$ cat src/rtl/cla_pkg.sv
// Shared types and carry-lookahead helper for the multi-precision add/subtract sequencer.
package cla_pkg;

    localparam int SLICE_W = 16;

    typedef logic [SLICE_W-1:0] word_t;

    typedef enum logic [1:0] {
        IDLE = 2'd0,
        RUN  = 2'd1,
        DONE = 2'd2
    } seq_state_t;

    // Flattened 4-bit lookahead: returns carries out of positions 0..3 given generate/propagate and carry-in.
    function automatic logic [3:0] lookahead4(input logic [3:0] g, input logic [3:0] p, input logic ci);
        logic [3:0] c;
        c[0] = g[0] | (p[0] & ci);
        c[1] = g[1] | (p[1] & g[0]) | (p[1] & p[0] & ci);
        c[2] = g[2] | (p[2] & g[1]) | (p[2] & p[1] & g[0]) | (p[2] & p[1] & p[0] & ci);
        c[3] = g[3] | (p[3] & g[2]) | (p[3] & p[2] & g[1]) | (p[3] & p[2] & p[1] & g[0])
             | (p[3] & p[2] & p[1] & p[0] & ci);
        return c;
    endfunction

endpackage

$ cat src/rtl/cla_mp_add_seq_slice.sv
// Combinational 16-bit carry-lookahead adder: four 4-bit groups with a second lookahead level across groups.
module cla16_slice
    import cla_pkg::*;
(
    input  word_t a,
    input  word_t b,
    input  logic  cin,
    output word_t s,
    output logic  cout,
    output logic  c15
);

    word_t            p;
    word_t            g;
    logic [3:0]       grp_p;
    logic [3:0]       grp_g;
    logic [3:0]       grp_c;
    logic [3:0]       grp_tmp;
    logic             grp_cin;
    logic [SLICE_W:0] c;

    // NOTE: every variable gets a default before any conditional or loop, so no latches can be inferred.
    always_comb begin
        p       = a ^ b;
        g       = a & b;
        grp_p   = '0;
        grp_g   = '0;
        grp_tmp = '0;
        for (int k = 0; k < 4; k++) begin
            grp_p[k] = &p[4*k +: 4];
            grp_tmp  = lookahead4(g[4*k +: 4], p[4*k +: 4], 1'b0);
            grp_g[k] = grp_tmp[3];
        end
    end

    always_comb begin
        grp_c   = lookahead4(grp_g, grp_p, cin);
        c       = '0;
        c[0]    = cin;
        grp_cin = cin;
        for (int k = 0; k < 4; k++) begin
            grp_cin        = (k == 0) ? cin : grp_c[k-1];
            c[4*k+1 +: 4]  = lookahead4(g[4*k +: 4], p[4*k +: 4], grp_cin);
        end
    end

    assign s    = p ^ c[SLICE_W-1:0];
    assign cout = c[SLICE_W];
    assign c15  = c[SLICE_W-1];

endmodule

$ cat src/rtl/cla_mp_add_seq.sv
// Multi-precision add/subtract sequencer: streams WORDS 16-bit words LS-first through one shared CLA slice.
module cla_mp_add_seq
    import cla_pkg::*;
#(
    parameter int WORDS = 4
) (
    input  logic                       clk,
    input  logic                       rst,
    input  logic                       start,
    input  logic                       sub,
    input  logic [SLICE_W*WORDS-1:0]   a,
    input  logic [SLICE_W*WORDS-1:0]   b,
    output logic                       ready,
    output logic                       busy,
    output logic                       done,
    output logic [SLICE_W*WORDS-1:0]   sum,
    output logic                       cout,
    output logic                       ovf
);

    localparam int               IDX_W    = (WORDS > 1) ? $clog2(WORDS) : 1;
    localparam logic [IDX_W-1:0] LAST_IDX = IDX_W'(WORDS - 1);

    seq_state_t       state_q, state_d;
    logic [IDX_W-1:0] idx_q, idx_d;
    logic             carry_q, carry_d;
    logic             sub_q, sub_d;
    logic             cout_q, cout_d;
    logic             ovf_q, ovf_d;
    word_t            a_q   [WORDS];
    word_t            a_d   [WORDS];
    word_t            b_q   [WORDS];
    word_t            b_d   [WORDS];
    word_t            sum_q [WORDS];
    word_t            sum_d [WORDS];
    logic             load;

    word_t slice_a;
    word_t slice_b;
    word_t slice_s;
    logic  slice_cin;
    logic  slice_cout;
    logic  slice_c15;

    assign slice_a   = a_q[idx_q];
    assign slice_b   = b_q[idx_q] ^ {SLICE_W{sub_q}};
    assign slice_cin = (idx_q == '0) ? sub_q : carry_q;

    cla16_slice u_slice (
        .a    (slice_a),
        .b    (slice_b),
        .cin  (slice_cin),
        .s    (slice_s),
        .cout (slice_cout),
        .c15  (slice_c15)
    );

    always_comb begin
        state_d = state_q;
        idx_d   = idx_q;
        carry_d = carry_q;
        sub_d   = sub_q;
        cout_d  = cout_q;
        ovf_d   = ovf_q;
        a_d     = a_q;
        b_d     = b_q;
        sum_d   = sum_q;
        load    = 1'b0;

        unique case (state_q)
            IDLE: begin
                if (start) begin
                    load    = 1'b1;
                    state_d = RUN;
                end
            end
            RUN: begin
                sum_d[idx_q] = slice_s;
                carry_d      = slice_cout;
                if (idx_q == LAST_IDX) begin
                    // Overflow: carry into the MSB differs from carry out of it.
                    cout_d  = slice_cout;
                    ovf_d   = slice_c15 ^ slice_cout;
                    state_d = DONE;
                end else begin
                    idx_d = idx_q + IDX_W'(1);
                end
            end
            DONE: begin
                load    = start;
                state_d = start ? RUN : IDLE;
            end
            default: state_d = IDLE;
        endcase

        if (load) begin
            sub_d = sub;
            idx_d = '0;
            for (int i = 0; i < WORDS; i++) begin
                a_d[i] = a[SLICE_W*i +: SLICE_W];
                b_d[i] = b[SLICE_W*i +: SLICE_W];
            end
        end
    end

    // NOTE: sequential state uses non-blocking assignments so every register samples pre-edge values.
    // NOTE: operand/result word arrays are reset too; sum must read 0 after reset, not stale data.
    always_ff @(posedge clk or posedge rst) begin
        if (rst) begin
            state_q <= IDLE;
            idx_q   <= '0;
            carry_q <= 1'b0;
            sub_q   <= 1'b0;
            cout_q  <= 1'b0;
            ovf_q   <= 1'b0;
            a_q     <= '{default: '0};
            b_q     <= '{default: '0};
            sum_q   <= '{default: '0};
        end else begin
            state_q <= state_d;
            idx_q   <= idx_d;
            carry_q <= carry_d;
            sub_q   <= sub_d;
            cout_q  <= cout_d;
            ovf_q   <= ovf_d;
            a_q     <= a_d;
            b_q     <= b_d;
            sum_q   <= sum_d;
        end
    end

    always_comb begin
        sum = '0;
        for (int i = 0; i < WORDS; i++) begin
            sum[SLICE_W*i +: SLICE_W] = sum_q[i];
        end
    end

    assign ready = (state_q == IDLE) || (state_q == DONE);
    assign busy  = (state_q == RUN);
    assign done  = (state_q == DONE);
    assign cout  = cout_q;
    assign ovf   = ovf_q;

endmodule

$ cat config.mk
export PLATFORM = ihp-sg13g2
export DESIGN_NAME = cla_mp_add_seq
export DESIGN_NICKNAME = d
export VERILOG_FILES = /design/src/rtl/cla_pkg.sv /design/src/rtl/cla_mp_add_seq_slice.sv /design/src/rtl/cla_mp_add_seq.sv
export SDC_FILE = /design/constraint.sdc
export NUM_CORES = 1
export LEC_CHECK = 0
export ABC_AREA = 1
export BUFFER_PORTS_ARGS = -buffer_cell sg13g2_buf_2
export CORE_ASPECT_RATIO = 1.5
export CORE_MARGIN = 18
export CORE_UTILIZATION = 59
export DETAILED_ROUTE_END_ITERATION = 12
export PLACE_DENSITY = 0.91
export SLEW_MARGIN = 20
export SYNTH_ARGS = -nofsm -noshare
export SYNTH_HDL_FRONTEND = slang
export SYNTH_SLANG_ARGS = --single-unit
$ cat constraint.sdc
create_clock -name clk -period 8.8 [get_ports clk]
set_input_delay 0 -clock clk [delete_from_list [all_inputs] [get_ports clk]]
set_output_delay 0 -clock clk [all_outputs]
set_load 0.05 [all_outputs]
[Yosys cells after proc, flatten, opt, wreduce, memory -nomap -nowiden]
Cells that the tools add are included.
Operators by class
  $add $sub $neg: 1
  equality and inequality tests: 6
  magnitude comparators: 2
  multiplexer cells: 19
  bitwise logic cells: 125
  reduce and logical (&&, ||, !) cells: 11
Operators by type and width (count)
  $mux W16: 5
  $and A1 B1 Y1: 73
  $bmux W16 S2: 2
  $bwmux W64: 1
  $xor A16 B16 Y16: 3
  $or A1 B1 Y1: 46
  $demux W16 S2: 1
  $and A16 B16 Y16: 1
  $reduce_and A4 Y1: 3
  $mux W2: 5
  $pmux W2 S3: 1
  $reduce_and A2 Y1: 3
  $eq A2 B2 Y1 const B: 2
  $logic_not A2 Y1: 2
  $ne A2 B2 Y1 const B: 2
  $ge A3 B3 Y1 const B: 1
  $lt A3 B1 Y1 const B: 1
  $mux W1: 3
  $not A2 Y3: 1
  $add A2 B1 Y2 const B: 1
  $eq A2 B1 Y1 const B: 1
  $ne A2 B1 Y1 const B: 1
  $pmux W1 S2: 1
  $reduce_bool A2 Y1: 1
  other kinds (3): 3
Storage, ports and cells
  word-level logic and storage cells: 182
  bits in registers: 200

[Logic depth before layout (Yosys ltp)]
Gate-level depths: netlist of run 1.
  depth after elaboration: 18
  mapped depth: 40
  gate-level depth less buffers: 39

[Hierarchy]
From an unflattened synthesis of run 1, not the netlist that was laid out.
Unflattened totals
  cells, all modules: 959
  area total of the unflattened synthesis: 17063.2 um^2
By module, submodules not included
  cla_mp_add_seq: cells each 859, sequential area each 9797.8 um^2, instances 1, area each 16078.0 um^2
  cla16_slice: cells each 100, sequential area each 0.0 um^2, instances 1, area each 985.2 um^2

[Least setup slack after synthesis of run 1]
No wires, ideal clock.
  path type: reg-to-reg
  start point: register idx_q[1]
  end point: register sum_q (netlist bit sum[31])
  buffers on the path: 2
  stages on the path, launching flop included: 40
  data required time: 8679 ps
  arrival time: 2218 ps
  slack: 6460 ps
  library setup time: 121 ps
  period minus slack after synthesis: 2340 ps
  path through: dfrbpq_1 -> buf_16 -> nor2_2 -> buf_8 -> nand2_2 -> o21ai_1 -> o21ai_1 -> nand2_1 -> nand2b_2 -> nand2_2 -> o21ai_1 -> nand2_2 -> nand2_2 -> nand2_2 -> nand2_2 -> nand2_2 -> nand2_2 -> nand2_2 -> [... 4 more ...] -> nand2_2 -> nand2_2 -> nand2_2 -> nand2_2 -> nand2_2 -> nand2_2 -> nand2_2 -> nand2_2 -> nand2_2 -> nand2_2 -> nand2_2 -> nand2_2 -> nand2_2 -> nand2_2 -> nand2_1 -> nand2_2 -> nand3_1 -> nand2_1
Between the ends
  word-level cells in the longest chain between the ends: 18
Ends and longest elaborated chain
  from (decl): line cla_mp_add_seq.sv:25  | logic [IDX_W-1:0] idx_q, idx_d;
  from (signal assigned): line cla_mp_add_seq.sv:121  | idx_q <= idx_d;
  $not A2 Y3 (implied by the code): line cla_mp_add_seq.sv:45, cla_mp_add_seq.sv:46, cla_mp_add_seq.sv:78
  $bmux W16 S2: line cla_mp_add_seq.sv:46  | assign slice_b = b_q[idx_q] ^ {SLICE_W{sub_q}};
  $mux W16 (implied by the code) (2 in a row): line cla_mp_add_seq.sv:46
  $xor A16 B16 Y16: line cla_mp_add_seq.sv:46
  $xor A16 B16 Y16 / $and A16 B16 Y16 (equally long branches): line cla_mp_add_seq_slice.sv:24, cla_mp_add_seq_slice.sv:25
  $and A1 B1 Y1: line cla_pkg.sv:20  | c[3] = g[3] | (p[3] & g[2]) | (p[3] & p[2] & g[1]) | (p[3] & p[2] & p[1] & g[0])
  $or A1 B1 Y1 / $and A1 B1 Y1 (equally long branches) (2 in a row): line cla_pkg.sv:20
  $or A1 B1 Y1: line cla_pkg.sv:20
  $and A1 B1 Y1: line cla_pkg.sv:19  | c[2] = g[2] | (p[2] & g[1]) | (p[2] & p[1] & g[0]) | (p[2] & p[1] & p[0] & ci);
  $or A1 B1 Y1 (3 in a row): line cla_pkg.sv:19
  $and A1 B1 Y1: line cla_pkg.sv:19
  $or A1 B1 Y1: line cla_pkg.sv:19
  $xor A16 B16 Y16: line cla_mp_add_seq_slice.sv:47  | assign s = p ^ c[SLICE_W-1:0];
  $bwmux W64 *: line cla_mp_add_seq.sv:78  | sum_d[idx_q] = slice_s;
  to (signal assigned): line cla_mp_add_seq.sv:128  | sum_q <= sum_d;
  to (decl): line cla_mp_add_seq.sv:34  | word_t sum_q [WORDS];
Mark *: on every way between the ends. The rest lies on a longest branch, timed or not. The select of a mux whose other input is x is not followed.
A chain may end at the register's enable or synchronous reset.

[Worst setup path in the final report of run 1]
  start point: register idx_q[0]
  end point: register sum_q (netlist bit sum[47])
Same word-level chain as after synthesis.

==> results_dict.tcl, run 1 <==
set metrics [dict create \
    antenna_found_initial 0 \
    cp_max_fo 8 \
    die_y_um 240 \
    first_iter_violations 555 \
    routed_wl_um 43300 \
    tightest_slew_ns 0.389 \
    numCtsBuffers 49 \
    gp_congestion 0.535 \
    postCtsSetupRepairBufs 0 \
    crit_buf_inv 2 \
    ant_nets 0 \
    maxCapViolCount 0 \
    grt_max_degree 17 \
    dp_hpwl_um 26000 \
    finClkSkew_ns 0.0126 \
    r2r_cells 34 \
    final_cell_mix "dfrbpq_1 (200), buf_2 (200), dlygate4sd3_1 (134), mux2_1 (124), buf_1 (89)" \
    num_io_pins 201 \
    crit_family "simple AND/OR/NAND/NOR gates" \
    cts_max_level 5 \
    path_common_cell "nand2_2" \
    timing.rr.start "idx_q[0]$_DFFE_PP0P_" \
    hp-class "input pin to asynchronous set/reset pin" \
    yosys_warnings 1 \
    grt_util_all_layers_pct 14.1 \
    r2r_end "sum[47]$_DFFE_PP0P_" \
    cts.sinks 200 \
    max_stage_delay_ns 0.30 \
    final.min_clock_period_ns 3.03 \
    startpoint_type "register" \
    synth.distinct_cells 27 \
    crit_path_end_kind "register" \
    violations "fanout limit" \
    syn_area_per_cell_sq_um 20.9 \
    finalHoldViolations 0 \
    dieArea_sq_um 41200 \
    cts_buffer_depth 3 \
    hold_buffers 134 \
    slew_headroom_pct 84.5 \
    crit_required_ns 9.05 \
    start_util_pct 60.2 \
    dieWidth_um 172 \
    setup_tns_ns 0 \
    timing.fmax_mhz 331 \
    coreArea_sq_um 27100 \
    post_cts_resize_count 0 \
    period_share_pct 34.4 \
    finalNonFillerCells 1218 \
    nets 1344 \
    drv_slew 0 \
    wire_per_inst_um 35.5 \
    grt_pass1_wl_um 63500 \
    arrival_ns 3.28 \
    via_per_inst 6.51 \
    rows 53 \
    drive_above_1_share_pct 24.3 \
    clk_pin_slew_ns 0.03 \
    ys_ff_latch 200 \
    firstDrtPassIters 5 \
    cp_slowest_cell "dfrbpq_1" \
    n_tap_cell 0 \
    crit_type "register to register" \
    area_growth_pct 35.3 \
    status "finished, violations left" \
    drv_fanout 1 \
    yosysSeqAreaShare_pct 60.1 \
    io_buffer_count 200 \
    synthCells 782 \
    drc 0 \
    cts-root-buf "buf_8" \
    wl_metal3_um 16300 \
    grt_pass1_vias 7952 \
    regToRegSetupSlack_ns 5.77 \
    synth_nets 914 \
    cts_tree "done" \
    vias 7925 \
    grt-ovfl-total 0 \
    setup_violations 0 \
    dp.cells 1027 \
    wl_metal4_um 4130 \
    drt-metal2-wl_um 22900 \
    antenna_cells 0 \
    rsz0062_at_grt "false" \
    clk_latency_ns 0.38 \
    syn_area_sq_um 16300 \
]
-- final cells by class --
class | instances | area [sq um]
clock buffers | 49 | 1500
clock inverters | 8 | 43.5
fillers | 841 | 5030
inverters | 17 | 114
multi-input cells | 521 | 5970
flip-flops and latches | 200 | 9800
repair buffers | 423 | 4650
-- tightest hold or removal path: stages --
cell	delay (ns)
buf_2	0.06
inv_1	0.04
buf_1	0.19
-- registers in the layout, indices dropped and copies added (netlist names) --
name	count
sub_q	1
cout	1
sum	64
carry_q	1
b_q	64
a_q	64
ovf	1
state_q	2
idx_q	2
-- Yosys cell counts --
library cell | number | area [sq um]
nand2_1 | 83 | 602
dfrbpq_1 | 200 | 9800
xnor2_1 | 29 | 421
nand2_2 | 36 | 392
buf_1 | 37 | 269
a221oi_1 | 3 | 43.5
a21oi_2 | 1 | 14.5
nor2_2 | 5 | 54.4
o21ai_1 | 9 | 81.6
nand3_1 | 28 | 254
inv_8 | 1 | 18.1
a21oi_1 | 66 | 599
buf_4 | 2 | 29.0
nor3_1 | 2 | 18.1
buf_16 | 2 | 90.7
nor2b_1 | 6 | 54.4
buf_8 | 1 | 23.6
inv_1 | 13 | 70.8
mux2_1 | 124 | 2250
buf_2 | 2 | 18.1
inv_4 | 1 | 10.9
nor2_1 | 72 | 523
a22oi_1 | 41 | 445
inv_2 | 2 | 14.5
nand2b_1 | 2 | 18.1
xor2_1 | 13 | 189
nand2b_2 | 1 | 14.5
-- through the flow --
stage          hold WS, ns  area (sq um)  setup slack, ns  utilization [%]
6_report            0.0711         22100             5.77             81.4
5_1_grt             0.0674         22100             5.49             81.4
4_1_cts             0.0621         22100             5.85             81.4
3_5_place_dp         0.180         18300             5.85             67.7
3_3_place_gp         0.180         18300             5.98             67.7
2_1_floorplan       0.0907         16300             5.20                -
-- worst max-delay path by stage --
stage	start	end	slack, ns	depth (start not counted)
after global placement	idx_q[0]$_DFFE_PP0P_	sum[31]$_DFFE_PP0P_	5.98	34
after CTS	idx_q[0]$_DFFE_PP0P_	sum[47]$_DFFE_PP0P_	5.85	34
after global routing	idx_q[0]$_DFFE_PP0P_	sum[15]$_DFFE_PP0P_	5.49	34
after detailed placement	idx_q[0]$_DFFE_PP0P_	sum[31]$_DFFE_PP0P_	5.85	34
final	idx_q[0]$_DFFE_PP0P_	sum[47]$_DFFE_PP0P_	5.77	34
after floorplan	rst	a_q[0]$_DFFE_PP0P_	5.20	1
-- logic make-up (layout without fill, tap and decap cells) --
logic type,Yosys count,in the layout,share of synthesized area [%]
buffers and inverters,61,497,3.34
AO/OA/AOI/OAI,120,120,7.25
flip-flops,200,200,60.1
XOR/XNOR,42,42,3.74
multiplexers,124,124,13.8
AND/OR/NAND/NOR,235,235,11.8
-- per-layer routing --
| layer | share of wire, % | vias to the layer above | track usage (%) |
|---|---|---|---|
| Metal5 | 0.012 | - | 0 |
| Metal4 | 9.5 | 2 | 2.84 |
| Metal3 | 38 | 427 | 18.4 |
| Metal2 | 53 | 3775 | 37.3 |
| Metal1 | - | 3721 | - |
Power of run 1 is left out: the tool's default activity adds up to more than one toggle a clock period on the data nets, which glitch-free logic cannot reach.
==> run 2: changes to the inputs <==
--- a/config.mk
+++ b/config.mk
@@ -5,13 +5,13 @@
 export SDC_FILE = /design/constraint.sdc
 export NUM_CORES = 1
 export LEC_CHECK = 0
-export ABC_AREA = 1
+export ABC_AREA = 0
 export BUFFER_PORTS_ARGS = -buffer_cell sg13g2_buf_2
 export CORE_ASPECT_RATIO = 1.5
 export CORE_MARGIN = 18
-export CORE_UTILIZATION = 59
+export CORE_UTILIZATION = 50
 export DETAILED_ROUTE_END_ITERATION = 12
-export PLACE_DENSITY = 0.91
+export PLACE_DENSITY = 0.82
 export SLEW_MARGIN = 20
 export SYNTH_ARGS = -nofsm -noshare
 export SYNTH_HDL_FRONTEND = slang
==> constraint.sdc (replaced) <==
create_clock -name clk -period 2.6 [get_ports clk]
set_input_delay 0 -clock clk [delete_from_list [all_inputs] [get_ports clk]]
set_output_delay 0 -clock clk [all_outputs]
set_load 0.05 [all_outputs]
==> run 2 against run 1 <==
Against the previous run: the run still ends with fanout limit unresolved; critical endpoint unchanged; critical path type unchanged; die area grew 21%; wire length shrank 6.3%; fmax grew 25%; synthesized cell count shrank 3.8%; sequential share of layout area shrank 1.5 points; setup slack lost 5.6 ns; clock skew grew 0.0034 ns.
==> results_dict.tcl, run 2 <==
set metrics [dict create \
    finalHoldViolations 0 \
    rsz0062_at_grt "false" \
    grt_max_degree 17 \
    worstPathCellList "buf_2 -> mux4_1 -> a21o_1 -> a221oi_1 -> a21o_1 -> a21oi_1 -> o21ai_1 -> o21ai_1 -> nor4_2 -> nor4_1 -> nor4_2 -> xnor2_1 -> buf_2 -> mux2_1" \
    grt_pass1_vias 7794 \
    startpoint_type "register" \
    finalNonFillerCells 1181 \
    grt_pass1_wl_um 60500 \
    utilization_pct 66.5 \
    violations "fanout limit" \
    cts_max_level 5 \
    die_y_um 264 \
    dp_hpwl_um 26900 \
    drv_fanout 1 \
    maxCapViolCount 0 \
    yosys.cell_count.top_type "dfrbpq_1" \
    wl_metal4_um 2390 \
    holdCritStartpoint "b[57]" \
    via_per_inst 6.32 \
    synth_top_area_cell "dfrbpq_1" \
    yosysSeqAreaShare_pct 56.5 \
    io_buffer_count 200 \
    cts-root-buf "buf_8" \
    layout_commonest_cell "buf_2" \
    dieWidth_um 188 \
    num_io_pins 201 \
    drv_slew 0 \
    grt_util_all_layers_pct 10.9 \
    slew_headroom_pct 82.9 \
    crit_path_end_kind "register" \
    synth_nets 884 \
    period_share_pct 92.9 \
    ys.flop_type "dfrbpq_1" \
    yosys_warnings 1 \
    yosys-top-cells-area "dfrbpq_1 (57%), mux2_1 (14%), mux4_1 (7.0%), o21ai_1 (4.0%), nand2_1 (3.1%)" \
    grt-ovfl-total 0 \
    gp_congestion 0.551 \
    dp.cells 987 \
    final.min_clock_period_ns 2.42 \
    dieArea_sq_um 49600 \
    cp_slowest_cell "mux4_1" \
    cp_max_fo 7 \
    setup_violations 0 \
    crit_start "idx_q[1]$_DFFE_PP0P_" \
    nets 1307 \
    syn_area_per_cell_sq_um 23.0 \
    syn_area_sq_um 17300 \
    numCtsBuffers 49 \
    coreArea_sq_um 34400 \
    dr.max_layer_used "Metal4" \
    vias 7464 \
    status "finished, violations left" \
    fill_cells 1408 \
    area_growth_pct 31.9 \
    setup_tns_ns 0 \
    timing.rr.start "idx_q[1]$_DFFE_PP0P_" \
    firstDrtPassIters 4 \
    drt-metal2-wl_um 21800 \
    crit_buf_inv 2 \
    cts_tree "done" \
    cts_buffer_depth 3 \
    dp_worst_setup_slack_ns 0.0662 \
    synthTopCellsByCount "dfrbpq_1 (200), mux2_1 (138), o21ai_1 (76)" \
    wl_metal3_um 16300 \
    antenna_cells 0 \
    first_iter_violations 460 \
    ys_ff_latch 200 \
    wire_per_inst_um 34.3 \
    drive_above_1_share_pct 23.4 \
    cts.sinks 200 \
    crit_family "compound AO/OA/AOI/OAI gates" \
    final_cell_mix "buf_2 (213), dfrbpq_1 (200), mux2_1 (138), dlygate4sd3_1 (131), buf_1 (77)" \
    drc 0 \
    clk_pin_slew_ns 0.03 \
    antenna_found_initial 0 \
    arrival_ns 2.68 \
    synth.distinct_cells 38 \
    synthCells 752 \
    n_tap_cell 0 \
    start_util_pct 50.4 \
    clk_latency_ns 0.38 \
    worst_slack_ns 0.183 \
    max_stage_delay_ns 0.36 \
    hp-class "input pin to register" \
    tightest_slew_ns 0.428 \
    timing.fmax_mhz 414 \
    routed_wl_um 40500 \
    crit_required_ns 2.86 \
    finClkSkew_ns 0.0161 \
    crit_type "register to register" \
    synth_top_area_share_pct 56.5 \
    regToRegSetupSlack_ns 0.18 \
    rows 60 \
    ant_nets 0 \
]
## run 2: cell types whose count changed in the layout (fill, tap and decap cells not counted), moves of 32 or more
| cell | change |
|---|---|
| nand2_2 | -35 |
| mux4_1 | +32 |
| a21oi_1 | -43 |
| a22oi_1 | -36 |
| o21ai_1 | +67 |
| nor2_1 | -52 |
## run 2: worst min-delay path, delay by kind of cell
kind	cells	cell delay, ns
buf+inv	2	0.42
mux	1	0.08
## run 2: cell families after synthesis
| group | count (synthesis) | share of synthesized area, % |
|---|---|---|
| buf+inv | 71 | 4.74 |
| compound gates | 112 | 6.10 |
| simple gates | 161 | 7.91 |
| mux | 171 | 21.6 |
| flops | 200 | 56.5 |
| xor+xnor | 37 | 3.10 |
## run 2: per-layer routing
| layer | up-vias | global-route usage [%] |
|---|---|---|
| Metal1 | 3700 | - |
| Metal2 | 3559 | 28.9 |
| Metal3 | 205 | 15.1 |
| Metal4 | 0 | 1.50 |
| Metal5 | - | 0 |
## run 2: stage by stage
step | hold WS (ns) | instance area, sq um
after detailed placement | 0.178 | 19100
after floorplan | 0.0956 | 17300
after CTS | 0.140 | 22800
after global placement | 0.173 | 19100
final | 0.179 | 22900
after global routing | 0.145 | 22900
## run 2: final cells by class
class	instances	area [sq um]	share of cell area, %
clock buffer	49	1500	6.58
sequential	200	9800	42.9
multi-input combinational	481	6710	29.3
inverter	18	102	0.444
timing repair buffer	425	4710	20.6
clock inverter	8	43.5	0.190
## run 2: worst paths after layout
check,to,cells past startpoint
setup / recovery,sum[47]$_DFFE_PP0P_,14
hold / removal,b_q[9]$_DFFE_PP0P_,3
setup reg to reg,sum[47]$_DFFE_PP0P_,14
hold reg to reg,sum[23]$_DFFE_PP0P_,2
max in group asynchronous,a_q[5]$_DFFE_PP0P_,7
min in group asynchronous,sum[10]$_DFFE_PP0P_,3
## run 2: repair_timing
action	in CTS	in global routing
hold endpoints to repair	131	0
resized for setup	0	2
hold buffers	131	0
setup endpoints to repair	0	11
setup buffers	0	6
Power of run 2 is left out for the same reason.
==> run 3: changes to the inputs <==
--- a/config.mk
+++ b/config.mk
@@ -15,4 +15,5 @@
 export SLEW_MARGIN = 20
 export SYNTH_ARGS = -nofsm -noshare
 export SYNTH_HDL_FRONTEND = slang
+export SYNTH_HIERARCHICAL = 1
 export SYNTH_SLANG_ARGS = --single-unit
==> constraint.sdc (replaced) <==
create_clock -name clk -period 2.6 [get_ports clk]
set_input_delay 0.26 -clock clk [delete_from_list [all_inputs] [get_ports clk]]
set_output_delay 0.26 -clock clk [all_outputs]
set_load 0.05 [all_outputs]
==> run 3 against run 2 <==
Against the previous run: the run still ends with fanout limit unresolved; sequential share of layout area is 5.7 points higher; synthesized cell count is 19% lower; count of clock-buffer cells in the layout stayed put; die area is 3.1% lower; synthesized area is 3.7% lower; cell count is 23% lower; critical path depth is 2 higher; largest cell class unchanged; highest routed layer is now Metal5.
==> results_dict.tcl, run 3 <==
set metrics [dict create \
    cts_tree "done" \
    max_stage_delay_ns 0.27 \
    r2r_cells 16 \
    layout_commonest_cell "buf_2" \
    timing.rr.start "idx_q[1]$_DFFE_PP0P_" \
    clk_pin_slew_ns 0.03 \
    n_tap_cell 0 \
    cp_slowest_cell "dfrbpq_1" \
    setup_violations 0 \
    drv_fanout 1 \
    ys.flop_type "dfrbpq_1" \
    finalHoldViolations 0 \
    nets 1037 \
    cts.sinks 200 \
    yosysSeqAreaShare_pct 58.7 \
    crit_type "register to register" \
    grt_pass1_wl_um 46000 \
    slew_headroom_pct 77.9 \
    synth_nets 738 \
    synth_top_area_cell "dfrbpq_1" \
    regToRegSetupSlack_ns 0.17 \
    grt_max_degree 17 \
    firstDrtPassIters 4 \
    antenna_cells 0 \
    crit_buf_inv 4 \
    cts-root-buf "buf_8" \
    via_per_inst 6.24 \
    worstPathCellList "buf_2 -> buf_1 -> buf_1 -> mux4_1 -> xor2_1 -> or2_2 -> and3_1 -> o21ai_1 -> nand2_1 -> inv_1 -> and4_2 -> a21oi_2 -> a21oi_2 -> a21oi_1 -> xor2_1 -> mux2_1" \
    grt-ovfl-total 0 \
    clk_latency_ns 0.37 \
    final_cell_mix "buf_2 (208), dfrbpq_1 (199), mux2_1 (197), buf_1 (71), buf_8 (35)" \
    vias 5685 \
    antenna_found_initial 0 \
    hold_buffers 0 \
    startpoint_type "register" \
    coreArea_sq_um 32600 \
    holdCritStartpoint "sub" \
    tightest_slew_ns 0.555 \
    syn_area_sq_um 16700 \
    grt_pass1_vias 6124 \
    cp_max_fo 7 \
    start_util_pct 51.1 \
    hp-class "input pin to register" \
    synth_top_area_share_pct 58.7 \
    num_io_pins 201 \
    dieWidth_um 185 \
    cts_buffer_depth 3 \
    area_growth_pct 21.1 \
    maxCapViolCount 0 \
    final.min_clock_period_ns 2.43 \
    crit_required_ns 2.85 \
    drive_above_1_share_pct 30.0 \
    wire_per_inst_um 33.9 \
    crit_family "simple AND/OR/NAND/NOR gates" \
    yosys_warnings 4 \
    synth.distinct_cells 34 \
    yosys-top-cells-area "dfrbpq_1 (59%), mux2_1 (21%), mux4_1 (7.3%), xor2_1 (2.2%), xnor2_1 (2.1%)" \
    syn_area_per_cell_sq_um 27.5 \
    synthCells 606 \
    min_path_cells 2 \
    die_y_um 260 \
    cts_max_level 5 \
    grt_util_all_layers_pct 8.52 \
    setup_tns_ns 0 \
    rsz0062_at_grt "false" \
    gp_congestion 0.546 \
    timing.fmax_mhz 411 \
    drc 0 \
    synthTopCellsByCount "dfrbpq_1 (200), mux2_1 (197), mux4_1 (32)" \
    r2r_end "ovf$_DFFE_PP0P_" \
    violations "fanout limit" \
    crit_path_end_kind "register" \
    routed_wl_um 30900 \
    dieArea_sq_um 48100 \
    rows 58 \
    ys_ff_latch 200 \
    finClkSkew_ns 0.00640 \
    drv_slew 0 \
    io_buffer_count 200 \
    period_share_pct 93.6 \
    arrival_ns 2.69 \
    first_iter_violations 264 \
    numCtsBuffers 49 \
    dp_hpwl_um 24700 \
    min_delay_worst_endpoint "sub_q$_DFFE_PP0P_" \
    status "finished, violations left" \
    whs_ns 0.0774 \
    ant_nets 0 \
    yosys.cell_count.top_type "dfrbpq_1" \
]
-- run 3: cell type report --
cell class / instances / area [sq um]
fill: 1477 / 12400
sequential: 200 / 9800
multi-input combinational: 366 / 6350
clock buffer: 49 / 1500
inverter: 7 / 47.2
timing repair buffer: 281 / 2450
clock inverter: 8 / 43.5
-- run 3: worst max path at each step --
stage                                    start               to  slack [ns]  cells after the start
after floorplan           idx_q[0]$_DFFE_PP0P_  ovf$_DFFE_PP0P_        0.32                     16
after global placement    idx_q[0]$_DFFE_PP0P_  ovf$_DFFE_PP0P_        0.16                     15
after detailed placement  idx_q[0]$_DFFE_PP0P_  ovf$_DFFE_PP0P_        0.06                     15
after CTS                 idx_q[0]$_DFFE_PP0P_  ovf$_DFFE_PP0P_        0.06                     15
after global routing      idx_q[0]$_DFFE_PP0P_  ovf$_DFFE_PP0P_        0.02                     15
final                     idx_q[1]$_DFFE_PP0P_  ovf$_DFFE_PP0P_        0.17                     16
-- run 3: kinds of logic after synthesis --
family | Yosys count | synth area share, %
buffers and inverters | 40 | 3.20
AND/OR/NAND/NOR | 56 | 3.11
flip-flops | 200 | 58.7
XOR/XNOR | 49 | 4.26
AO/OA/AOI/OAI | 32 | 1.96
multiplexers | 229 | 28.7
-- run 3: through the flow --
stage               setup slack [ns]  cells  instance area [sq um]  util (%)
finish                         0.166    911                  20200      61.9
global route                  0.0162    911                  20200      61.9
CTS                           0.0620    909                  20200      61.9
detailed placement            0.0577    852                  18600      57.1
global placement               0.159    852                  18600      57.1
floorplan                      0.318    606                  16700         -
-- run 3: per-layer routing --
layer / routed length, um / vias to the layer above / GRT usage [%]
Metal1: - / 2993 / -
Metal2: 16700 / 2621 / 21.5
Metal3: 13500 / 69 / 13.2
Metal4: 683 / 2 / 0.0812
Metal5: 4 / - / 0
-- run 3: repair_timing --
action                                  in CTS  in global routing
gates resized for setup                      0                  1
endpoints found under the setup margin       0                  9
setup buffers                                0                  2
-- run 3: worst reg2reg max path: cells and delay by family, from the launching register on --
family	cells	stage delay, ns
buf+inv	4	0.49
flops	1	0.27
mux	2	0.31
compound gates	4	0.43
xor+xnor	2	0.27
simple gates	4	0.55
Power of run 3 is left out for the same reason.
